**config.mk**
```make
export PLATFORM = ihp-sg13g2
export DESIGN_NAME = move_resolver
export DESIGN_NICKNAME = d
export VERILOG_FILES = /design/src/rtl/move_resolver.sv
export SDC_FILE = /design/constraint.sdc
export NUM_CORES = 1
export LEC_CHECK = 0
export ABC_CLOCK_PERIOD_IN_PS = 4200
export BUFFER_PORTS_ARGS = -buffer_cell sg13g2_buf_2
export CAP_MARGIN = 15
export CORE_MARGIN = 18
export CORE_UTILIZATION = 35
export DETAILED_ROUTE_END_ITERATION = 7
export PLACE_DENSITY = 0.59
export SYNTH_ARGS = -nofsm -noshare
export SYNTH_HDL_FRONTEND = slang
export SYNTH_SLANG_ARGS = --single-unit
export TNS_END_PERCENT = 100
```
**constraint.sdc**
```tcl
create_clock -name clk -period 4.2 [get_ports clk]
set_input_delay 0.84 -clock clk [delete_from_list [all_inputs] [get_ports clk]]
set_output_delay 0.84 -clock clk [all_outputs]
set_load 0.005 [all_outputs]
```
**src/rtl/move_resolver.sv**
```systemverilog
// Move resolver: validates a cowboy move against the object map and drives the
// entity mover one animation step at a time until the mover reports completion.
module move_resolver #(
  parameter int         COLS      = 10,
  parameter int         ROWS      = 12,
  parameter logic [7:0] WALL_MASK = 8'b0000_1100
) (
  input  logic        clk,
  input  logic        rst,
  input  logic        new_game_ready,
  input  logic [6:0]  start_row,
  input  logic [6:0]  start_col,
  input  logic        dir_valid,
  input  logic [1:0]  dir,
  input  logic        step_tick,
  output logic [6:0]  address_read_om,
  input  logic [10:0] data_read_om,
  output logic        process_move,
  input  logic        new_state_ready,
  input  logic        move_done,
  input  logic [6:0]  mover_row,
  input  logic [6:0]  mover_col,
  output logic [6:0]  cowboy_row,
  output logic [6:0]  cowboy_col,
  output logic [10:0] pos_cowboy_om,
  output logic [6:0]  box_row,
  output logic [6:0]  box_col,
  output logic [10:0] pos_box_om,
  output logic        only_moving_cowboy,
  output logic [2:0]  field_type_after,
  output logic        busy,
  output logic        move_rejected
);

  localparam logic [6:0] COLS7     = 7'(COLS);
  localparam logic [6:0] ROWS7     = 7'(ROWS);
  localparam logic [6:0] IDLE_ADDR = 7'(COLS * ROWS);

  typedef enum logic [3:0] {
    S_IDLE, S_RD_C, S_WAIT_C, S_EV_C,
    S_RD_T, S_WAIT_T, S_EV_T,
    S_RD_B, S_WAIT_B, S_EV_B,
    S_ISSUE, S_WAIT_ACK, S_WAIT_TICK
  } state_t;

  state_t      state, state_next;
  logic [1:0]  dir_q;
  logic [2:0]  cowboy_type, target_type;
  logic [6:0]  t_row, t_col, b_row, b_col;
  logic [6:0]  c_addr, t_addr, b_addr;
  logic        t_oob, b_oob;
  logic [2:0]  rd_type;
  logic        rd_wall, rd_free, rd_box;
  logic        reject, take_step, take_push, issue, finish;
  logic        unused_anim;

  // One-cell step on a 7-bit coordinate; stepping below 0 wraps high and is
  // then caught by the unsigned bounds compare.
  function automatic logic [6:0] step7(input logic [6:0] v, input logic up);
    return up ? v + 7'd1 : v - 7'd1;
  endfunction

  always_comb begin
    t_row = cowboy_row;
    t_col = cowboy_col;
    if (dir_q[1]) t_row = step7(cowboy_row, dir_q[0]);
    else          t_col = step7(cowboy_col, dir_q[0]);
    b_row = t_row;
    b_col = t_col;
    if (dir_q[1]) b_row = step7(t_row, dir_q[0]);
    else          b_col = step7(t_col, dir_q[0]);
  end

  assign t_oob  = (t_row >= ROWS7) || (t_col >= COLS7);
  assign b_oob  = (b_row >= ROWS7) || (b_col >= COLS7);
  assign c_addr = cowboy_row * COLS7 + cowboy_col;
  assign t_addr = t_row * COLS7 + t_col;
  assign b_addr = b_row * COLS7 + b_col;

  assign rd_type     = data_read_om[10:8];
  assign rd_wall     = WALL_MASK[rd_type];
  assign rd_free     = !rd_wall && (rd_type == 3'd0 || rd_type == 3'd1);
  assign rd_box      = !rd_wall && (rd_type == 3'd5 || rd_type == 3'd6);
  assign unused_anim = ^data_read_om[7:0];

  always_ff @(posedge clk) begin
    if (rst) state <= S_IDLE;
    else     state <= state_next;
  end

  always_comb begin
    state_next = state;
    reject     = 1'b0;
    take_step  = 1'b0;
    take_push  = 1'b0;
    issue      = 1'b0;
    finish     = 1'b0;
    case (state)
      S_IDLE:   if (dir_valid) state_next = S_RD_C;
      S_RD_C:   state_next = S_WAIT_C;
      S_WAIT_C: state_next = S_EV_C;
      S_EV_C:   state_next = S_RD_T;
      S_RD_T: begin
        if (t_oob) begin
          reject     = 1'b1;
          state_next = S_IDLE;
        end else begin
          state_next = S_WAIT_T;
        end
      end
      S_WAIT_T: state_next = S_EV_T;
      S_EV_T: begin
        if (rd_free) begin
          take_step  = 1'b1;
          state_next = S_ISSUE;
        end else if (rd_box && !b_oob) begin
          state_next = S_RD_B;
        end else begin
          reject     = 1'b1;
          state_next = S_IDLE;
        end
      end
      S_RD_B:   state_next = S_WAIT_B;
      S_WAIT_B: state_next = S_EV_B;
      S_EV_B: begin
        if (rd_free) begin
          take_push  = 1'b1;
          state_next = S_ISSUE;
        end else begin
          reject     = 1'b1;
          state_next = S_IDLE;
        end
      end
      S_ISSUE: begin
        issue      = 1'b1;
        state_next = S_WAIT_ACK;
      end
      S_WAIT_ACK: begin
        if (new_state_ready) begin
          if (move_done) begin
            finish     = 1'b1;
            state_next = S_IDLE;
          end else begin
            state_next = S_WAIT_TICK;
          end
        end
      end
      S_WAIT_TICK: if (step_tick) state_next = S_ISSUE;
      default:     state_next = S_IDLE;
    endcase
    // A level load abandons whatever move is in flight.
    if (new_game_ready) begin
      state_next = S_IDLE;
      reject     = 1'b0;
      take_step  = 1'b0;
      take_push  = 1'b0;
      issue      = 1'b0;
      finish     = 1'b0;
    end
  end

  always_ff @(posedge clk) begin
    if (rst) begin
      address_read_om    <= IDLE_ADDR;
      process_move       <= 1'b0;
      move_rejected      <= 1'b0;
      busy               <= 1'b0;
      cowboy_row         <= '0;
      cowboy_col         <= '0;
      box_row            <= '0;
      box_col            <= '0;
      pos_cowboy_om      <= '0;
      pos_box_om         <= '0;
      only_moving_cowboy <= 1'b0;
      field_type_after   <= '0;
      dir_q              <= '0;
      cowboy_type        <= '0;
      target_type        <= '0;
    end else if (new_game_ready) begin
      cowboy_row      <= start_row;
      cowboy_col      <= start_col;
      busy            <= 1'b0;
      process_move    <= 1'b0;
      move_rejected   <= 1'b0;
      address_read_om <= IDLE_ADDR;
    end else begin
      process_move  <= issue;
      move_rejected <= reject;
      case (state)
        S_IDLE: begin
          address_read_om <= IDLE_ADDR;
          if (dir_valid) begin
            dir_q <= dir;
            busy  <= 1'b1;
          end
        end
        S_RD_C: address_read_om <= c_addr;
        S_EV_C: cowboy_type <= rd_type;
        S_RD_T: if (!t_oob) address_read_om <= t_addr;
        S_EV_T: target_type <= rd_type;
        S_RD_B: address_read_om <= b_addr;
        default: ;
      endcase
      if (reject) busy <= 1'b0;
      if (take_step) only_moving_cowboy <= 1'b1;
      if (take_push) begin
        only_moving_cowboy <= 1'b0;
        field_type_after   <= rd_type;
      end
      // Re-issuing for later steps rewrites identical values, so these hold.
      if (issue) begin
        box_row       <= t_row;
        box_col       <= t_col;
        pos_cowboy_om <= {cowboy_type, 6'b0, dir_q};
        pos_box_om    <= {target_type, 6'b0, dir_q};
      end
      if (finish) begin
        cowboy_row <= mover_row;
        cowboy_col <= mover_col;
        busy       <= 1'b0;
      end
    end
  end

endmodule

```
**ihp-sg13g2_excerpts/config.mk**
```make
# Some lines of ihp-sg13g2/config.mk
# The design's config.mk overrides what is set with ?=.
export DONT_USE_CELLS += \
sg13g2_lgcp_1 \
sg13g2_sighold \
sg13g2_slgcp_1 \
sg13g2_dfrbp_2
export MIN_ROUTING_LAYER    ?= Metal2
export MAX_ROUTING_LAYER    ?= Metal5
```
**ihp-sg13g2_excerpts/tech.lef**
```lef
# Some lines of ihp-sg13g2/lef/sg13g2_tech.lef
LAYER Metal1
  TYPE ROUTING ;
  DIRECTION HORIZONTAL ;
  PITCH 0.42 ;
  WIDTH 0.16 ;
END Metal1
LAYER Metal2
  TYPE ROUTING ;
  DIRECTION VERTICAL ;
  PITCH 0.48 ;
  WIDTH 0.20 ;
END Metal2
LAYER Metal3
  TYPE ROUTING ;
  DIRECTION HORIZONTAL ;
  PITCH 0.42 ;
  WIDTH 0.20 ;
END Metal3
LAYER Metal4
  TYPE ROUTING ;
  DIRECTION VERTICAL ;
  PITCH 0.48 ;
  WIDTH 0.20 ;
END Metal4
LAYER Metal5
  TYPE ROUTING ;
  DIRECTION HORIZONTAL ;
  PITCH 0.42 ;
  WIDTH 0.20 ;
END Metal5
# Some lines of ihp-sg13g2/lef/sg13g2_stdcell.lef
SITE CoreSite
  CLASS CORE ;
  SIZE 0.48 BY 3.78 ;
END CoreSite
```
**ihp-sg13g2_excerpts/setRC.tcl**
```tcl
# Some lines of ihp-sg13g2/setRC.tcl
# Resistance in kohm and capacitance in pF, per um of wire. Final timing uses extracted values instead.
set_layer_rc -layer Metal2 -resistance 2.53519E-03 -capacitance 1.69121E-04
set_layer_rc -layer Metal3 -resistance 1.54329E-03 -capacitance 1.82832E-04
set_layer_rc -layer Metal4 -resistance 6.31424E-04 -capacitance 1.66454E-04
set_layer_rc -layer Metal5 -resistance 6.84051E-04 -capacitance 8.57431E-05
set_wire_rc -signal -resistance 2.07259E-03 -capacitance 1.73072E-04
set_wire_rc -clock -resistance 2.48603E-03 -capacitance 1.44812E-04
```
**ihp-sg13g2_excerpts/cells.lib**
```liberty
/* Excerpt of the cell library that the flow read, with its values unchanged. Cells: for some kinds
   of gate, the type with the most instances after synthesis (run 1). Some cells of the worst setup
   path after layout (run 1) are included. Delay tables are given for some arcs of that path, cut to
   the rows and columns near its slews and loads. Of an arc's conditions, only those that set its
   delay on the path are kept. The other tables are samples, cut to their first index points.
   Everything else is left out. */
/* ihp-sg13g2/lib/sg13g2_stdcell_typ_1p20V_25C.lib */
library (sg13g2_stdcell_typ_1p20V_25C) {
  delay_model : table_lookup;
  capacitive_load_unit (1,pf);
  leakage_power_unit : "1pW";
  time_unit : "1ns";
  voltage_unit : "1V";
  nom_temperature : 25;
  nom_voltage : 1.2;
  operating_conditions (sg13g2_stdcell_typ_1p20V_25C) {
    process : 1;
    temperature : 25;
    voltage : 1.2;
  }
  power_lut_template (POWER_7x7ds1) {
    variable_1 : input_transition_time;
    variable_2 : total_output_net_capacitance;
  }
  lu_table_template (TIMING_DELAY_7x7ds1) {
    variable_1 : input_net_transition;
    variable_2 : total_output_net_capacitance;
  }
  cell (sg13g2_a21oi_1) {
    area : 9.072;
    cell_leakage_power : 114.477;
    pin (Y) {
      direction : "output";
      function : "!((A1*A2)+B1)";
      internal_power () {
        related_pin : "B1";
        rise_power (POWER_7x7ds1) {
          index_1 ("0.0186, 0.0966");
          index_2 ("0.001, 0.0234");
          values ( \
            "0.00220478, 0.00264468", \
            "0.00214634, 0.00240001" \
          );
        }
      }
    }
    pin (A1) {
      direction : "input";
      capacitance : 0.00301392;
      rise_capacitance : 0.00298592;
      fall_capacitance : 0.00304192;
    }
    pin (A2) {
      direction : "input";
      capacitance : 0.00304949;
      rise_capacitance : 0.00309582;
      fall_capacitance : 0.00300316;
    }
    pin (B1) {
      direction : "input";
      capacitance : 0.00287829;
      rise_capacitance : 0.0029488;
      fall_capacitance : 0.00280779;
    }
  }
  cell (sg13g2_dfrbpq_1) {
    area : 48.9888;
    pin (Q) {
      direction : "output";
      function : "IQ";
      timing () {
        related_pin : "CLK";
        timing_sense : non_unate;
        timing_type : rising_edge;
        cell_rise (TIMING_DELAY_7x7ds1) {
          index_1 ("0.0186, 0.0966");
          index_2 ("0.001, 0.0234, 0.039");
          values ( \
            "0.156312, 0.221556, 0.264872", \
            "0.193883, 0.259702, 0.303134" \
          );
        }
      }
    }
    pin (CLK) {
      direction : "input";
      capacitance : 0.00276968;
      rise_capacitance : 0.00296935;
      fall_capacitance : 0.00253673;
    }
    pin (D) {
      direction : "input";
      capacitance : 0.00141962;
      rise_capacitance : 0.00140953;
      fall_capacitance : 0.00142972;
    }
    pin (RESET_B) {
      direction : "input";
      capacitance : 0.00508666;
      rise_capacitance : 0.00509659;
      fall_capacitance : 0.00507838;
    }
    ff (IQ,IQN) {
      clear : "RESET_B'";
      clocked_on : "CLK";
      next_state : "D";
    }
  }
  cell (sg13g2_mux2_1) {
    area : 18.144;
    pin (X) {
      direction : "output";
      function : "(!S*A0)+(S*A1)";
      timing () {
        related_pin : "S";
        timing_sense : negative_unate;
        timing_type : combinational;
        when : "(A0 * !A1)";
        cell_rise (TIMING_DELAY_7x7ds1) {
          index_1 ("0.0186, 0.0966");
          index_2 ("0.001, 0.0234");
          values ( \
            "0.115562, 0.184804", \
            "0.148863, 0.218209" \
          );
        }
      }
    }
    pin (A0) {
      direction : "input";
      capacitance : 0.00278055;
      rise_capacitance : 0.00282301;
      fall_capacitance : 0.00273808;
    }
    pin (A1) {
      direction : "input";
      capacitance : 0.00288461;
      rise_capacitance : 0.0029269;
      fall_capacitance : 0.00284232;
    }
    pin (S) {
      direction : "input";
      capacitance : 0.00505031;
      rise_capacitance : 0.00509659;
      fall_capacitance : 0.00500403;
    }
  }
  cell (sg13g2_nand2_1) {
    area : 7.2576;
    cell_leakage_power : 81.2456;
    pin (Y) {
      direction : "output";
      function : "!(A*B)";
    }
    pin (A) {
      direction : "input";
      capacitance : 0.00288593;
      rise_capacitance : 0.00292764;
      fall_capacitance : 0.00284422;
    }
    pin (B) {
      direction : "input";
      capacitance : 0.00297812;
      rise_capacitance : 0.00309603;
      fall_capacitance : 0.0028602;
    }
  }
  cell (sg13g2_nand2_2) {
    area : 10.8864;
    pin (Y) {
      direction : "output";
      function : "!(A*B)";
      timing () {
        related_pin : "B";
        timing_sense : negative_unate;
        timing_type : combinational;
        cell_fall (TIMING_DELAY_7x7ds1) {
          index_1 ("0.174, 0.3294");
          index_2 ("0.001, 0.0468");
          values ( \
            "0.0707263, 0.201703", \
            "0.0874377, 0.253501" \
          );
        }
      }
    }
    pin (A) {
      direction : "input";
      capacitance : 0.00559162;
      rise_capacitance : 0.00568422;
      fall_capacitance : 0.00549903;
    }
    pin (B) {
      direction : "input";
      capacitance : 0.00571313;
      rise_capacitance : 0.00595231;
      fall_capacitance : 0.00547395;
    }
  }
  cell (sg13g2_nor2_1) {
    area : 7.2576;
    cell_leakage_power : 82.9235;
    pin (Y) {
      direction : "output";
      function : "!(A+B)";
    }
    pin (A) {
      direction : "input";
      capacitance : 0.00304068;
      rise_capacitance : 0.00301218;
      fall_capacitance : 0.00306918;
    }
    pin (B) {
      direction : "input";
      capacitance : 0.00291906;
      rise_capacitance : 0.00299277;
      fall_capacitance : 0.00284534;
    }
  }
  cell (sg13g2_o21ai_1) {
    area : 9.072;
    pin (Y) {
      direction : "output";
      function : "!((A1+A2)*B1)";
      timing () {
        related_pin : "B1";
        timing_sense : negative_unate;
        timing_type : combinational;
        when : "(!A1 * A2)";
        cell_fall (TIMING_DELAY_7x7ds1) {
          index_1 ("0.0186, 0.0966, 0.174");
          index_2 ("0.001, 0.0234");
          values ( \
            "0.0305325, 0.125421", \
            "0.0513187, 0.164905", \
            "0.0623565, 0.198658" \
          );
        }
      }
    }
    pin (A1) {
      direction : "input";
      capacitance : 0.00337155;
      rise_capacitance : 0.00346418;
      fall_capacitance : 0.00327892;
    }
    pin (A2) {
      direction : "input";
      capacitance : 0.0033406;
      rise_capacitance : 0.00352754;
      fall_capacitance : 0.00315366;
    }
    pin (B1) {
      direction : "input";
      capacitance : 0.00320963;
      rise_capacitance : 0.00329962;
      fall_capacitance : 0.00311964;
    }
  }
}
```
Use of the excerpt's cells after synthesis (run 1) --
Instances and area:
- nor2_1 | number 114, area 827.4 µm²
- a21oi_1 | number 99, area 898.1 µm²
- nand2_1 | number 91, area 660.4 µm²
- o21ai_1 | number 70, area 635.0 µm²
- dfrbpq_1 | number 62, area 3037.3 µm²
- mux2_1 | number 9, area 163.3 µm²
- nand2_2 | number 3, area 32.7 µm²
- other types (31) | number 426, area 4858.1 µm²
- total | number 874, area 11112.4 µm²

Slew, load and delay along the final worst setup path (run 1) --
Extracted parasitics: loads include the wires, and delays are computed at the effective capacitance, not at the whole load.
Start of the path: kind register to register, clock arrival at the launching flip-flop 0.2908 ns
Arcs:
- dfrbpq_1 | arc CLK->Q, transitions rise->rise, input wire delay 0.0000 ns, input slew 0.0276 ns, fanout 8, output load 0.0325 pF, cell delay 0.2511 ns
- buf_1 | arc A->X, transitions rise->rise, input wire delay 0.0002 ns, input slew 0.1374 ns, fanout 8, output load 0.0413 pF, cell delay 0.2104 ns
- buf_1 | arc A->X, transitions rise->rise, input wire delay 0.0004 ns, input slew 0.1736 ns, fanout 8, output load 0.0396 pF, cell delay 0.2154 ns
- buf_1 | arc A->X, transitions rise->rise, input wire delay 0.0007 ns, input slew 0.1669 ns, fanout 8, output load 0.0467 pF, cell delay 0.2334 ns
- nand2_2 | arc B->Y, transitions rise->fall, input wire delay 0.0003 ns, input slew 0.1952 ns, fanout 5, output load 0.0251 pF, cell delay 0.1441 ns
- nor3_1 | arc B->Y, transitions fall->rise, input wire delay 0.0003 ns, input slew 0.1090 ns, fanout 3, output load 0.0170 pF, cell delay 0.2445 ns
- a221oi_1 | arc C1->Y, transitions rise->fall, input wire delay 0.0001 ns, input slew 0.2453 ns, fanout 1, output load 0.0136 pF, cell delay 0.1342 ns
- xnor2_1 | arc B->Y, transitions fall->fall, input wire delay 0.0003 ns, input slew 0.1496 ns, fanout 1, output load 0.0061 pF, cell delay 0.1398 ns
- mux2_1 | arc S->X, transitions fall->rise, input wire delay 0.0000 ns, input slew 0.0677 ns, fanout 1, output load 0.0050 pF, cell delay 0.1490 ns
- nand4_1 | arc A->Y, transitions rise->fall, input wire delay 0.0000 ns, input slew 0.0395 ns, fanout 1, output load 0.0106 pF, cell delay 0.1420 ns
- xor2_1 | arc B->X, transitions fall->rise, input wire delay 0.0002 ns, input slew 0.1482 ns, fanout 2, output load 0.0112 pF, cell delay 0.1532 ns
- mux2_1 | arc S->X, transitions rise->fall, input wire delay 0.0001 ns, input slew 0.1244 ns, fanout 1, output load 0.0038 pF, cell delay 0.1879 ns
- o21ai_1 | arc A2->Y, transitions fall->rise, input wire delay 0.0000 ns, input slew 0.0385 ns, fanout 1, output load 0.0051 pF, cell delay 0.0955 ns
- o21ai_1 | arc B1->Y, transitions rise->fall, input wire delay 0.0000 ns, input slew 0.0870 ns, fanout 1, output load 0.0024 pF, cell delay 0.0555 ns
End of the path: arrival 2.6495 ns, required time 4.3866 ns, slack 1.7372 ns

==> impl_summary.md, run 1 <==
Setup path
The buffering stage count on the worst path with inverters included is 3. Tracing the worst setup path back leads to its startpoint at cowboy_row[2]$_SDFFE_PP0P_. The critical-path cell with the highest stage delay is sg13g2_dfrbpq_1. Among cell families on the critical path, the largest total delay comes from buffers and inverters. Of all nets on the critical path, the largest fanout is 8. The worst setup path is captured at a register.

The arrival time at the worst endpoint is between 2 and 3 ns. The setup slack of the most critical reg-to-reg path is between 1.5 and 2 ns. In this run the critical register-to-register path is launched from cowboy_row[2]$_SDFFE_PP0P_. The depth of the worst register-to-register path is 13. The delay contributed by the slowest stage of the critical path is around 0.25 ns. The capture point of the worst reg-to-reg path is address_read_om[6]$_SDFFE_PP1P_.

STA puts the critical path data required time at 4.39 ns. By instance count, the cell type seen most on the critical path is sg13g2_buf_1. By startpoint and endpoint, the worst setup path is classified as register to register. The launching element type of the critical path is a register. Walking the worst path, the cells encountered are buf_1 > buf_1 > buf_1 > nand2_2 > nor3_1 > a221oi_1 > xnor2_1 > mux2_1 > nand4_1 > xor2_1 > mux2_1 > o21ai_1 > o21ai_1.

Timing
The number of max-fanout violations in the final report is 1. Clock skew on the completed layout was measured at between 0.015 and 0.02 ns. The number of failing setup endpoints in the final timing report is 0. For the pin with the worst max-slew slack, the measured transition is 0.612 ns. The maximum clock frequency is between 0.4 and 0.5 GHz.

The final setup TNS is 0 ns. In the finished design, the share of the clock period the worst path needs comes to between 50 and 60%. Setup slack on the critical path of the routed design comes to 1.74 ns. Setup repair after global routing left no endpoint under its margin. The final-report hold violation count is 0. The worst path needs 2.46 ns of the cycle, external delays included.

The tightest slew margin relative to the limit is 75.6%. The max-slew violation count came to 0. Hold is met by 0.268 ns.

Worst hold path
The start point of the worst hold path is field_type_after[1]$_SDFFE_PP0P_. The endpoint with the worst hold slack is field_type_after[1]$_SDFFE_PP0P_. Counting instances, the worst hold path has a depth of 1. The path class of the lowest-slack min-delay path is register to register.

Flow run
The number of max-cap violations is 0.

Floorplanning
In this run the vertical extent of the chip is ~210 um. The number of well taps is 0. After floorplanning, the core was divided into 46 placement rows. The floorplan die area is around 46000 um^2. The total area inside the core boundary comes to 30900 um^2. Measured along the x axis, the die boundary spans 214 um. The top-level I/O count is 112. For this configuration, the core starts out at a cell density of 36.0%.

Routing
The per-cell via count in the routed design is 6.06. The count of unresolved DRC violations after routing is 0. The total wirelength of the detailed-routed design is 27800 um.

In the detailed route, the total length drawn on Metal4 is 931 um. The Metal3 wire length is 12700 um. The routed length per instance is between 20 and 30 um. The detailed-routing iteration count for the pre-antenna-repair pass is 5. The routed length on Metal2 is 14100 um. The detailed router finished its first iteration with 428 violations. The antenna violation net count after detailed routing is 0. The via count is 6339.

Layout
The net count of the finished layout is 1094. The area growth from synthesis to layout is 14.5%. Cells with a size suffix above 1 make up a little under an eighth of the layout. 0 antenna diodes ended up in the layout. The filler cells instantiated in the layout total between 2000 and 2500.

Logic synthesis
The top cell type by total area after synthesis is sg13g2_dfrbpq_1. In the post-synthesis netlist, the biggest area contributors are sg13g2_dfrbpq_1 (27%), sg13g2_a21oi_1 (8.1%), sg13g2_nor2_1 (7.4%). Ranked by instance count, the synthesized netlist is headed by sg13g2_nor2_1 (114), sg13g2_a21oi_1 (99), sg13g2_nand2_1 (91). For this run, the number of Yosys warnings is 1. The synthesized instance count is 874. The most common cell in the synthesized netlist is sg13g2_nor2_1. The share of the Yosys chip area taken by registers is 27.3%. In this run the cell area of the synthesized design comes to 11100 um^2. Counting flops and latches in the post-synthesis netlist gives 62. The unique cell type count in the Yosys netlist is 38. In this run the biggest area consumer among cell types represents 27.3% of the synthesized area. In this run the mean area of a mapped cell was approximately 13 um^2. The most used flip-flop cell after synthesis is sg13g2_dfrbpq_1.

Placed design
Before CTS, the worst setup slack after placement is 1.76 ns. During placement, the flow inserted port buffers numbering 91. The routability-driven placement congestion ratio is between 0.5 and 0.6. Detailed placement finished with a half-perimeter wire length of 22700 um.

CTS
The number of clock buffers inserted by TritonCTS is 17. The clock sink count is 62. The clock reaches the later pin of the worst-skew pair after roughly 0.31 ns. Post-CTS timing repair inserted 0 buffers for setup. TritonCTS built the clock tree.

No sink is reached through more buffers than the 2 on the longest clock path. After clock tree synthesis, the flow added hold-fix buffers numbering 0. The clock root buffer is sg13g2_buf_8. The number of H-tree levels is 4.

The number of gates resized after CTS was 0. The clock-pin slew on the worst setup and hold paths is 0.03 ns.

Global route
The initial antenna violation count was 0. The number of global-route vias before repair is 6301. Entering global routing, the biggest net connects 17 pins. The overflow left after global routing is 0. Across every metal layer, demand over resource in global routing totals a little over 8%. The first global-routing pass estimated 42600 um of wire.

Power and ir drop
The design draws 2000 uW. The static leakage power is 1.17 uW. The maximum VDD drop is roughly 5000 uV.

In this run the power density over the cells is roughly 160 nW/um^2.

Run status
The run finished, with violations left. The final reports fail on max-fanout violations.
[how the worst max path moves through the flow]
stage	cells after the start	slack, ns	end
2_1_floorplan	13	2.51	address_read_om[5]$_SDFFE_PP1P_
3_3_place_gp	9	1.79	cowboy_col[3]$_SDFFE_PP0P_
3_5_place_dp	12	1.76	address_read_om[6]$_SDFFE_PP1P_
4_1_cts	12	1.77	address_read_om[6]$_SDFFE_PP1P_
5_1_grt	12	1.62	address_read_om[6]$_SDFFE_PP1P_
6_report	13	1.74	address_read_om[6]$_SDFFE_PP1P_
[placed cells by master, fill, tap and decap left out, drive strengths merged]
cell type  synthesis  layout
mux2               9       9
a221oi            14      14
nor2b             18      18
nand2             94      94
and2              17      17
xnor2             54      54
nand3b             6       6
a21oi             99      99
inv               19      21
a21o              14      14
or2               11      11
and3              12      12
nor2             117     117
tiehi              1      62
o21ai             70      70
or4                3       3
buf               97     195
nand3             23      23
tielo              1      12
nand4              9       9
nor3              36      36
and4              10      10
nor4               9       9
or3                8       8
nand2b            27      27
dfrbpq            62      62
a22oi             22      22
xor2              12      12
[routing by layer]
metal   GRT usage [%]  part of all wire (%)  vias up
Metal1              -                     -     3286
Metal4              0                   3.4        2
Metal2           20.0                    51     2880
Metal3           13.1                    46      171
Metal5              0                 0.040        -
[sequential cells by signal (all words and copies together) (netlist names)]
register            count
address_read_om         7
box_col                 7
box_row                 7
cowboy_col              7
cowboy_row              7
pos_cowboy_om           5
state                   4
cowboy_type             3
field_type_after        3
pos_box_om              3
target_type             3
dir_q                   2
busy                    1
move_rejected           1
only_moving_cowboy      1
process_move            1
[cell families (layout without fill, tap and decap cells)]
kind of cell    after synthesis  count (layout)  share of synthesized area (%)
xor+xnor                     66              66                           8.62
other cells                   2              74                          0.131
mux                           9               9                           1.47
compound gates              219             219                           19.4
simple gates                400             400                           31.9
flops                        62              62                           27.3
buf+inv                     116             216                           11.1
[cell type report]
cell class	instances	area, um^2	share of cell area, %
clock buffers	17	749	5.89
inverters	19	109	0.856
tie cells	74	537	4.22
flip-flops and latches	62	3040	23.9
repair buffers	178	1460	11.5
clock inverters	2	10.9	0.0856
multi-input cells	694	6820	53.6
[per-stage QoR]
| step | utilization [%] | cells | instance area (um^2) |
|---|---|---|---|
| 2_1_floorplan | - | 946 | 11600 |
| 4_1_cts | 41.2 | 1046 | 12700 |
| 3_3_place_gp | 38.7 | 1027 | 12000 |
| 3_5_place_dp | 38.7 | 1027 | 12000 |
| 5_1_grt | 41.2 | 1046 | 12700 |
| 6_report | 41.2 | 1046 | 12700 |
[power by group]
group / switching, uW / internal (uW) / total (uW)
Combinational: 236 / 147 / 382
Sequential: 10.8 / 814 / 825
Clock: 217 / 571 / 789
Total: 463 / 1530 / 2000
[worst reg2reg max path, stage by stage, from the launching register on]
cell and delay [ns]:
sg13g2_dfrbpq_1 0.25, sg13g2_buf_1 0.21, sg13g2_buf_1 0.22, sg13g2_buf_1 0.23, sg13g2_nand2_2 0.14, sg13g2_nor3_1 0.24
sg13g2_a221oi_1 0.13, sg13g2_xnor2_1 0.14, sg13g2_mux2_1 0.15, sg13g2_nand4_1 0.14, sg13g2_xor2_1 0.15, sg13g2_mux2_1 0.19
sg13g2_o21ai_1 0.10, sg13g2_o21ai_1 0.06
Note: power is estimated with default switching activity, not from simulation.
==> run 2, diff against run 1 <==
--- a/config.mk
+++ b/config.mk
@@ -5,13 +5,13 @@
 export SDC_FILE = /design/constraint.sdc
 export NUM_CORES = 1
 export LEC_CHECK = 0
-export ABC_CLOCK_PERIOD_IN_PS = 4200
+export ABC_CLOCK_PERIOD_IN_PS = 2100
 export BUFFER_PORTS_ARGS = -buffer_cell sg13g2_buf_2
 export CAP_MARGIN = 15
 export CORE_MARGIN = 18
 export CORE_UTILIZATION = 35
 export DETAILED_ROUTE_END_ITERATION = 7
-export PLACE_DENSITY = 0.59
+export PLACE_DENSITY = 0.61
 export SYNTH_ARGS = -nofsm -noshare
 export SYNTH_HDL_FRONTEND = slang
 export SYNTH_SLANG_ARGS = --single-unit
==> constraint.sdc (replaced) <==
create_clock -name clk -period 2.1 [get_ports clk]
set_input_delay 0.42 -clock clk [delete_from_list [all_inputs] [get_ports clk]]
set_output_delay 0.42 -clock clk [all_outputs]
set_load 0.005 [all_outputs]
==> impl_summary.md, run 2 (synthesis gave the netlist of run 1 again) <==
Setup path
The arrival time at the worst endpoint is 2.14 ns (was 2.65 ns). Cell chain of the critical path: buf_1 > buf_2 > nand2b_2 > nor3_1 > a221oi_1 > a21o_1 > a21o_1 > a21o_1 > nor2b_1 > xnor2_1 > a221oi_1 > a22oi_1 (was buf_1 > buf_1 > buf_1 > nand2_2 > nor3_1 > a221oi_1 > xnor2_1 > mux2_1 > nand4_1 > xor2_1 > mux2_1 > o21ai_1 > o21ai_1). The largest fanout on the critical path is 8 (unchanged). The buffering stage count on the worst path with inverters included came to 2 (was 3).

The most frequent cell on the critical path was sg13g2_a21o_1 (was sg13g2_buf_1). The kind of capture point of the worst setup path is a register (unchanged). The delay contributed by the slowest stage of the critical path came to 0.29 ns (was 0.25 ns).

The kind of cell with the highest combined delay on the critical path is compound AO/OA/AOI/OAI gates (was buffers and inverters). The type of the setup path with the least slack is register to register (unchanged). The data required time of the critical path is 2.27 ns (was 4.39 ns).

The launching element type of the critical path is a register (unchanged). The critical-path cell with the highest stage delay is sg13g2_dfrbpq_1 (unchanged).

Floorplanning
The initial standard-cell utilization of the core is 36.0% (unchanged). The number of rows in the core area is 46 (unchanged). The total core area is 30900 um^2 (unchanged). The number of well taps came to 0 (unchanged).

The die outline width came to 214 um (unchanged). The floorplan die area is 45900 um^2 (unchanged). The top-level I/O count is 112 (unchanged).

The height of the die is 214 um (unchanged).

CTS
The clock-pin slew on the worst setup and hold paths is 0.03 ns (about the same). The clock sink count is 62 (unchanged). The clock root buffer was sg13g2_buf_8 (unchanged). The clock tree from TritonCTS is done (unchanged). The number of H-tree levels is 4 (unchanged). The number of buffers on the longest clock path is 2 (unchanged). The latest clock arrival within the worst-skew pair came to 0.30 ns (was 0.31 ns). The number of clock buffers inserted by TritonCTS is 17 (unchanged). The hold-fix buffer count after cts came to 0 (unchanged).

Timing
The number of failing setup endpoints in the final timing report is 0 (unchanged). The final hold slack is 0.269 ns (was 0.268 ns). The final critical-path share of the clock period is 93.7% (was 58.6%). The maximum clock frequency was 0.508 GHz (was 0.406 GHz).

The tightest slew margin relative to the limit came to 84.8% (was 75.6%). The minimum clock period after layout is 1.97 ns (was 2.46 ns). The max-slew violation count is 0 (unchanged). The largest clock skew in the final design was 0.0125 ns (was 0.0187 ns). The measured slew at the worst slew-check pin is 0.382 ns (was 0.612 ns). The number of max-fanout violations in the final report is 1 (unchanged). RSZ-0062 raised after global routing: false (unchanged). The final-report hold violation count is 0 (unchanged). The final setup TNS came to 0 ns (unchanged).

Power and ir drop
The static leakage power is 1.15 uW (was 1.17 uW). The total power divided by cell area was 305 nW/um^2 (was 157 nW/um^2). The maximum VDD drop is 4640 uV (was 5010 uV).

Layout
The share of cells above drive strength 1 was 14.4% (was 11.9%). The area added between synthesis and finish is 19.0% (was 14.5%). The fill cell instance count of the final layout is 2024 (was 2040). The diode insertion count for antenna repair is 0 (unchanged). Commonest cells after routing, fill and taps aside: sg13g2_nor2_1 (113), sg13g2_buf_2 (109), sg13g2_buf_1 (104), sg13g2_a21oi_1 (98), sg13g2_nand2_1 (91) (was sg13g2_nor2_1 (114), sg13g2_a21oi_1 (99), sg13g2_nand2_1 (91), sg13g2_buf_2 (91), sg13g2_buf_1 (87)). The net total in the final layout was 1139 (was 1094). The most common cell after layout, fill and taps aside is sg13g2_nor2_1 (unchanged).

Run status
Run status: finished with violations (unchanged). Violations in the final reports: max-fanout violations (unchanged).

Global route
The layer carrying the most global-route usage is Metal2 (unchanged). The initial antenna violation count was 0 (unchanged). The Metal3 usage in global routing is 13.2% (was 13.1%). The largest net degree at the start of global routing is 17 (unchanged). The Metal2 track demand over resource came to 20.3% (was 20.0%).

The number of global-route vias before repair came to 6482 (was 6301). The Metal4 usage in global routing is 0% (unchanged). The total routing usage reported by global routing is 8.18% (was 8.10%). The wire length of the first global-routing pass is 43200 um (was 42600 um). The overflow left after global routing came to 0 (unchanged).

Routing
The per-cell via count in the routed design is 5.95 (was 6.06). The via count was 6494 (was 6339). The routed length per instance is 25.7 um (was 26.5 um). The antenna violation net count after detailed routing is 0 (unchanged). The number of DRC violations after detailed-routing iteration 0 is 377 (was 428). The detailed-routing iteration count for the pre-antenna-repair pass was 7 (was 5). The total wirelength of the detailed-routed design is 28000 um (was 27800 um). The count of unresolved DRC violations after routing is 0 (unchanged).

Placed design
The number of I/O port buffers is 91 (unchanged). The placed wire-length estimate after detailed placement was 23100 um (was 22700 um). The routability-driven placement congestion ratio is 0.527 (was 0.548).

Worst hold path
The path class of the lowest-slack min-delay path is register to register (unchanged).

Flow run
The number of max-cap violations is 0 (unchanged).
## run 2: cell count changes in the layout (fill, tap and decap cells not counted), moves of 3 or more
cell / before / now
sg13g2_buf_8: 1 / 7
sg13g2_dfrbpq_2: 0 / 3
sg13g2_buf_1: 87 / 104
sg13g2_buf_2: 91 / 109
sg13g2_buf_4: 0 / 4
sg13g2_dfrbpq_1: 62 / 59
## run 2: final cells by class
class / instances / area (um^2) / area share, %
inverter: 19 / 109 / 0.823
clock inverter: 2 / 10.9 / 0.0823
multi-input combinational: 694 / 6830 / 51.7
clock buffer: 17 / 749 / 5.67
timing repair buffer: 223 / 1940 / 14.7
tie: 74 / 537 / 4.06
sequential: 62 / 3040 / 23.0
## run 2: worst paths after layout
kind	from	endpoint	slack (ns)	cells after the start
setup / recovery	cowboy_row[1]$_SDFFE_PP0P_	address_read_om[5]$_SDFFE_PP1P_	0.13	12
hold / removal	field_type_after[2]$_SDFFE_PP0P_	field_type_after[2]$_SDFFE_PP0P_	0.27	1
setup reg to reg	cowboy_row[1]$_SDFFE_PP0P_	address_read_om[5]$_SDFFE_PP1P_	0.13	12
hold reg to reg	field_type_after[2]$_SDFFE_PP0P_	field_type_after[2]$_SDFFE_PP0P_	0.27	1
## run 2: what timing repair did
item                       4_1_cts  5_1_grt
resized for setup                0        9
setup buffers                    0        5
hold endpoints to repair         0        0
setup endpoints to repair        0        5
## run 2: worst register-to-register path, stage delays in order (launching register included)
cell and delay (ns):
sg13g2_dfrbpq_1 0.29, sg13g2_buf_1 0.20, sg13g2_buf_2 0.15, sg13g2_nand2b_2 0.11, sg13g2_nor3_1 0.12, sg13g2_a221oi_1 0.08
sg13g2_a21o_1 0.13, sg13g2_a21o_1 0.13, sg13g2_a21o_1 0.13, sg13g2_nor2b_1 0.09, sg13g2_xnor2_1 0.11, sg13g2_a221oi_1 0.18
sg13g2_a22oi_1 0.10
## run 2: metal layers
metal / up-vias / wire length, um
Metal1: 3386 / -
Metal2: 2964 / 14500
Metal5: - / 21
Metal4: 2 / 751
Metal3: 142 / 12800
## run 2: report_power, final
part	internal, uW	switching [uW]	total [uW]
combinational	327	479	806
clock	1140	430	1570
sequential	1630	28.8	1660
## run 2: stage by stage
step	cell area [um^2]	total power [uW]	instances	util [%]	setup WS, ns
6_report	13200	4040	1091	42.8	0.133
5_1_grt	13200	4210	1091	42.8	0.000703
4_1_cts	13200	4050	1086	42.6	0.133
3_5_place_dp	12400	2460	1067	40.1	0.117
3_3_place_gp	12400	2450	1067	40.1	0.166
2_1_floorplan	11600	2260	946	-	0.413
==> run 3, diff against run 2 <==
--- a/config.mk
+++ b/config.mk
@@ -9,9 +9,9 @@
 export BUFFER_PORTS_ARGS = -buffer_cell sg13g2_buf_2
 export CAP_MARGIN = 15
 export CORE_MARGIN = 18
-export CORE_UTILIZATION = 35
+export CORE_UTILIZATION = 54
 export DETAILED_ROUTE_END_ITERATION = 7
-export PLACE_DENSITY = 0.61
+export PLACE_DENSITY = 0.86
 export SYNTH_ARGS = -nofsm -noshare
 export SYNTH_HDL_FRONTEND = slang
 export SYNTH_SLANG_ARGS = --single-unit
==> impl_summary.md, run 3 (synthesis gave the netlist of run 1 again) <==
CTS
The latest clock arrival within the worst-skew pair is 0.30 ns (about the same). The clock tree from TritonCTS is done (unchanged). The number of H-tree levels is 4 (unchanged).

The number of buffers on the longest clock path came to 2 (unchanged). The number of clock buffers inserted by TritonCTS is 17 (unchanged). The clock root buffer is sg13g2_buf_8 (unchanged). The clock sink count came to 62 (unchanged).

The clock-pin slew on the worst setup and hold paths is 0.03 ns (about the same). The hold-fix buffer count after cts is 0 (unchanged).

Routing
The routed length per instance is 25.0 um (was 25.7 um). The via count is 6831 (was 6494). The antenna violation net count after detailed routing is 0 (unchanged). The detailed-routing iteration count for the pre-antenna-repair pass is 5 (was 7). The number of DRC violations after detailed-routing iteration 0 came to 643 (was 377). The per-cell via count in the routed design is 6.33 (was 5.95). The total wirelength of the detailed-routed design is 27000 um (was 28000 um).

The count of unresolved DRC violations after routing is 0 (unchanged).

Floorplanning
The height of the die is 179 um (was 214 um). The initial standard-cell utilization of the core was 55.6% (was 36.0%). The number of well taps is 0 (unchanged). The number of rows in the core area is 37 (was 46). The top-level I/O count is 112 (unchanged). The total core area is 20000 um^2 (was 30900 um^2). The floorplan die area is 32200 um^2 (was 45900 um^2). The die outline width is 179 um (was 214 um).

Setup path
The type of the setup path with the least slack is register to register (unchanged). The kind of capture point of the worst setup path was a register (unchanged). The buffering stage count on the worst path with inverters included is 4 (was 2). The data required time of the critical path was 2.26 ns (was 2.27 ns).

The largest fanout on the critical path was 8 (unchanged). The reg-to-reg critical path startpoint is cowboy_row[2]$_SDFFE_PP0P_ (was cowboy_row[1]$_SDFFE_PP0P_). The depth of the worst register-to-register path is 13 (was 12). The capture point of the worst reg-to-reg path is address_read_om[4]$_SDFFE_PP1P_ (was address_read_om[5]$_SDFFE_PP1P_). The critical-path cell with the highest stage delay is sg13g2_dfrbpq_2 (was sg13g2_dfrbpq_1). The launching element type of the critical path is a register (unchanged).

The instance count on the critical path is 13 (was 12). The arrival time at the worst endpoint is 2.14 ns (about the same). The delay contributed by the slowest stage of the critical path is 0.24 ns (was 0.29 ns).

The setup slack of the most critical reg-to-reg path came to 0.12 ns (was 0.13 ns). Cell chain of the critical path: buf_8 > buf_2 > buf_4 > buf_1 > nor2_1 > a221oi_1 > xnor2_1 > xor2_1 > xnor2_1 > a221oi_1 > o21ai_1 > nand2b_1 > nand3_1 (was buf_1 > buf_2 > nand2b_2 > nor3_1 > a221oi_1 > a21o_1 > a21o_1 > a21o_1 > nor2b_1 > xnor2_1 > a221oi_1 > a22oi_1). The kind of cell with the highest combined delay on the critical path is XOR/XNOR gates (was compound AO/OA/AOI/OAI gates).

Global route
The total routing usage reported by global routing came to 11.1% (was 8.18%). The largest net degree at the start of global routing is 17 (unchanged). The initial antenna violation count came to 0 (unchanged).

The overflow left after global routing came to 0 (unchanged). The wire length of the first global-routing pass is 41800 um (was 43200 um). The number of global-route vias before repair came to 6373 (was 6482).

Timing
The maximum clock frequency is 0.505 GHz (was 0.508 GHz). The final hold slack was 0.271 ns (was 0.269 ns). The max-slew violation count came to 0 (unchanged).

The number of failing setup endpoints in the final timing report is 0 (unchanged). The largest clock skew in the final design came to 0.0120 ns (was 0.0125 ns). The measured slew at the worst slew-check pin is 0.387 ns (was 0.382 ns). The final-report hold violation count is 0 (unchanged). The minimum clock period after layout was 1.98 ns (was 1.97 ns).

The final critical-path share of the clock period is 94.3% (was 93.7%). The tightest slew margin relative to the limit is 84.6% (was 84.8%). RSZ-0062 raised after global routing: true (was false). The number of max-fanout violations in the final report came to 1 (unchanged).

Power and ir drop
The static leakage power is 0.506 uW (was 1.15 uW). The total power divided by cell area was 307 nW/um^2 (was 305 nW/um^2). The maximum VDD drop is 4450 uV (was 4640 uV). The power after layout is 4020 uW (was 4040 uW).

Worst hold path
The path class of the lowest-slack min-delay path is register to register (unchanged). The worst hold path depth is 1 (unchanged). The start point of the worst hold path is field_type_after[2]$_SDFFE_PP0P_ (unchanged). The endpoint with the worst hold slack is field_type_after[2]$_SDFFE_PP0P_ (unchanged).

Placed design
The number of placed instances with taps included is 1055 (was 1067). The routability-driven placement congestion ratio is 0.566 (was 0.527). The placed wire-length estimate after detailed placement is 21500 um (was 23100 um). The number of I/O port buffers came to 91 (unchanged).

Layout
The share of cells above drive strength 1 is 15.2% (was 14.4%). The diode insertion count for antenna repair is 0 (unchanged). The area of all sequential standard cells is 3040 um^2 (about the same). The area used by multi-input combinational logic came to 6840 um^2 (was 6830 um^2). The post-route non-filler standard cell count was 1080 (was 1091). The most common cell after layout, fill and taps aside is sg13g2_buf_2 (was sg13g2_nor2_1). Commonest cells after routing, fill and taps aside: sg13g2_buf_2 (116), sg13g2_nor2_1 (114), sg13g2_a21oi_1 (99), sg13g2_nand2_1 (91), sg13g2_buf_1 (90) (was sg13g2_nor2_1 (113), sg13g2_buf_2 (109), sg13g2_buf_1 (104), sg13g2_a21oi_1 (98), sg13g2_nand2_1 (91)). The fill cell instance count of the final layout is 1040 (was 2024). The area added between synthesis and finish is 18.0% (was 19.0%). The net total in the final layout is 1128 (was 1139).

Run status
Run status: finished with violations (unchanged). Violations in the final reports: max-fanout violations (unchanged).

Flow run
The number of max-cap violations is 0 (unchanged).
## run 3: where the power goes
| group | internal [uW] | switching, uW |
|---|---|---|
| logic | 322 | 478 |
| registers | 1630 | 28.9 |
| clock network | 1140 | 425 |
| total | 3090 | 931 |
## run 3: stage by stage
step / util, % / setup TNS, ns / setup WS, ns / instance area, um^2
2_1_floorplan: - / 0 / 0.413 / 11600
3_3_place_gp: 61.2 / 0 / 0.168 / 12200
3_5_place_dp: 61.2 / 0 / 0.0491 / 12300
4_1_cts: 65.0 / 0 / 0.0355 / 13000
5_1_grt: 65.6 / -0.00590 / -0.00351 / 13100
6_report: 65.6 / 0 / 0.120 / 13100
## run 3: how the worst max path moves through the flow
stage,start,to
after floorplan,cowboy_col[1]$_SDFFE_PP0P_,address_read_om[5]$_SDFFE_PP1P_
after global placement,dir_q[0]$_SDFFE_PP0P_,address_read_om[5]$_SDFFE_PP1P_
after detailed placement,cowboy_row[2]$_SDFFE_PP0P_,address_read_om[4]$_SDFFE_PP1P_
after CTS,cowboy_row[2]$_SDFFE_PP0P_,address_read_om[6]$_SDFFE_PP1P_
after global routing,cowboy_row[2]$_SDFFE_PP0P_,address_read_om[5]$_SDFFE_PP1P_
final,cowboy_row[2]$_SDFFE_PP0P_,address_read_om[4]$_SDFFE_PP1P_
## run 3: routing by layer
layer	GRT usage [%]	share of wire [%]	up-vias	wire (um)
Metal4	0.505	7.0	8	1900
Metal2	28.8	50	3114	13400
Metal1	-	-	3350	-
Metal5	0	0.19	-	51
Metal3	16.7	43	359	11600
## run 3: cell type report
type / instances / area share, %
tie cells: 74 / 4.09
repair buffers: 212 / 13.9
flip-flops and latches: 62 / 23.2
clock inverters: 2 / 0.0830
multi-input cells: 694 / 52.2
clock buffers: 17 / 5.71
inverters: 19 / 0.844
## run 3: repair_timing
item / 4_1_cts / 5_1_grt
gates resized for setup: 0 / 19
endpoints found under the setup margin: 0 / 10
setup buffers: 0 / 6
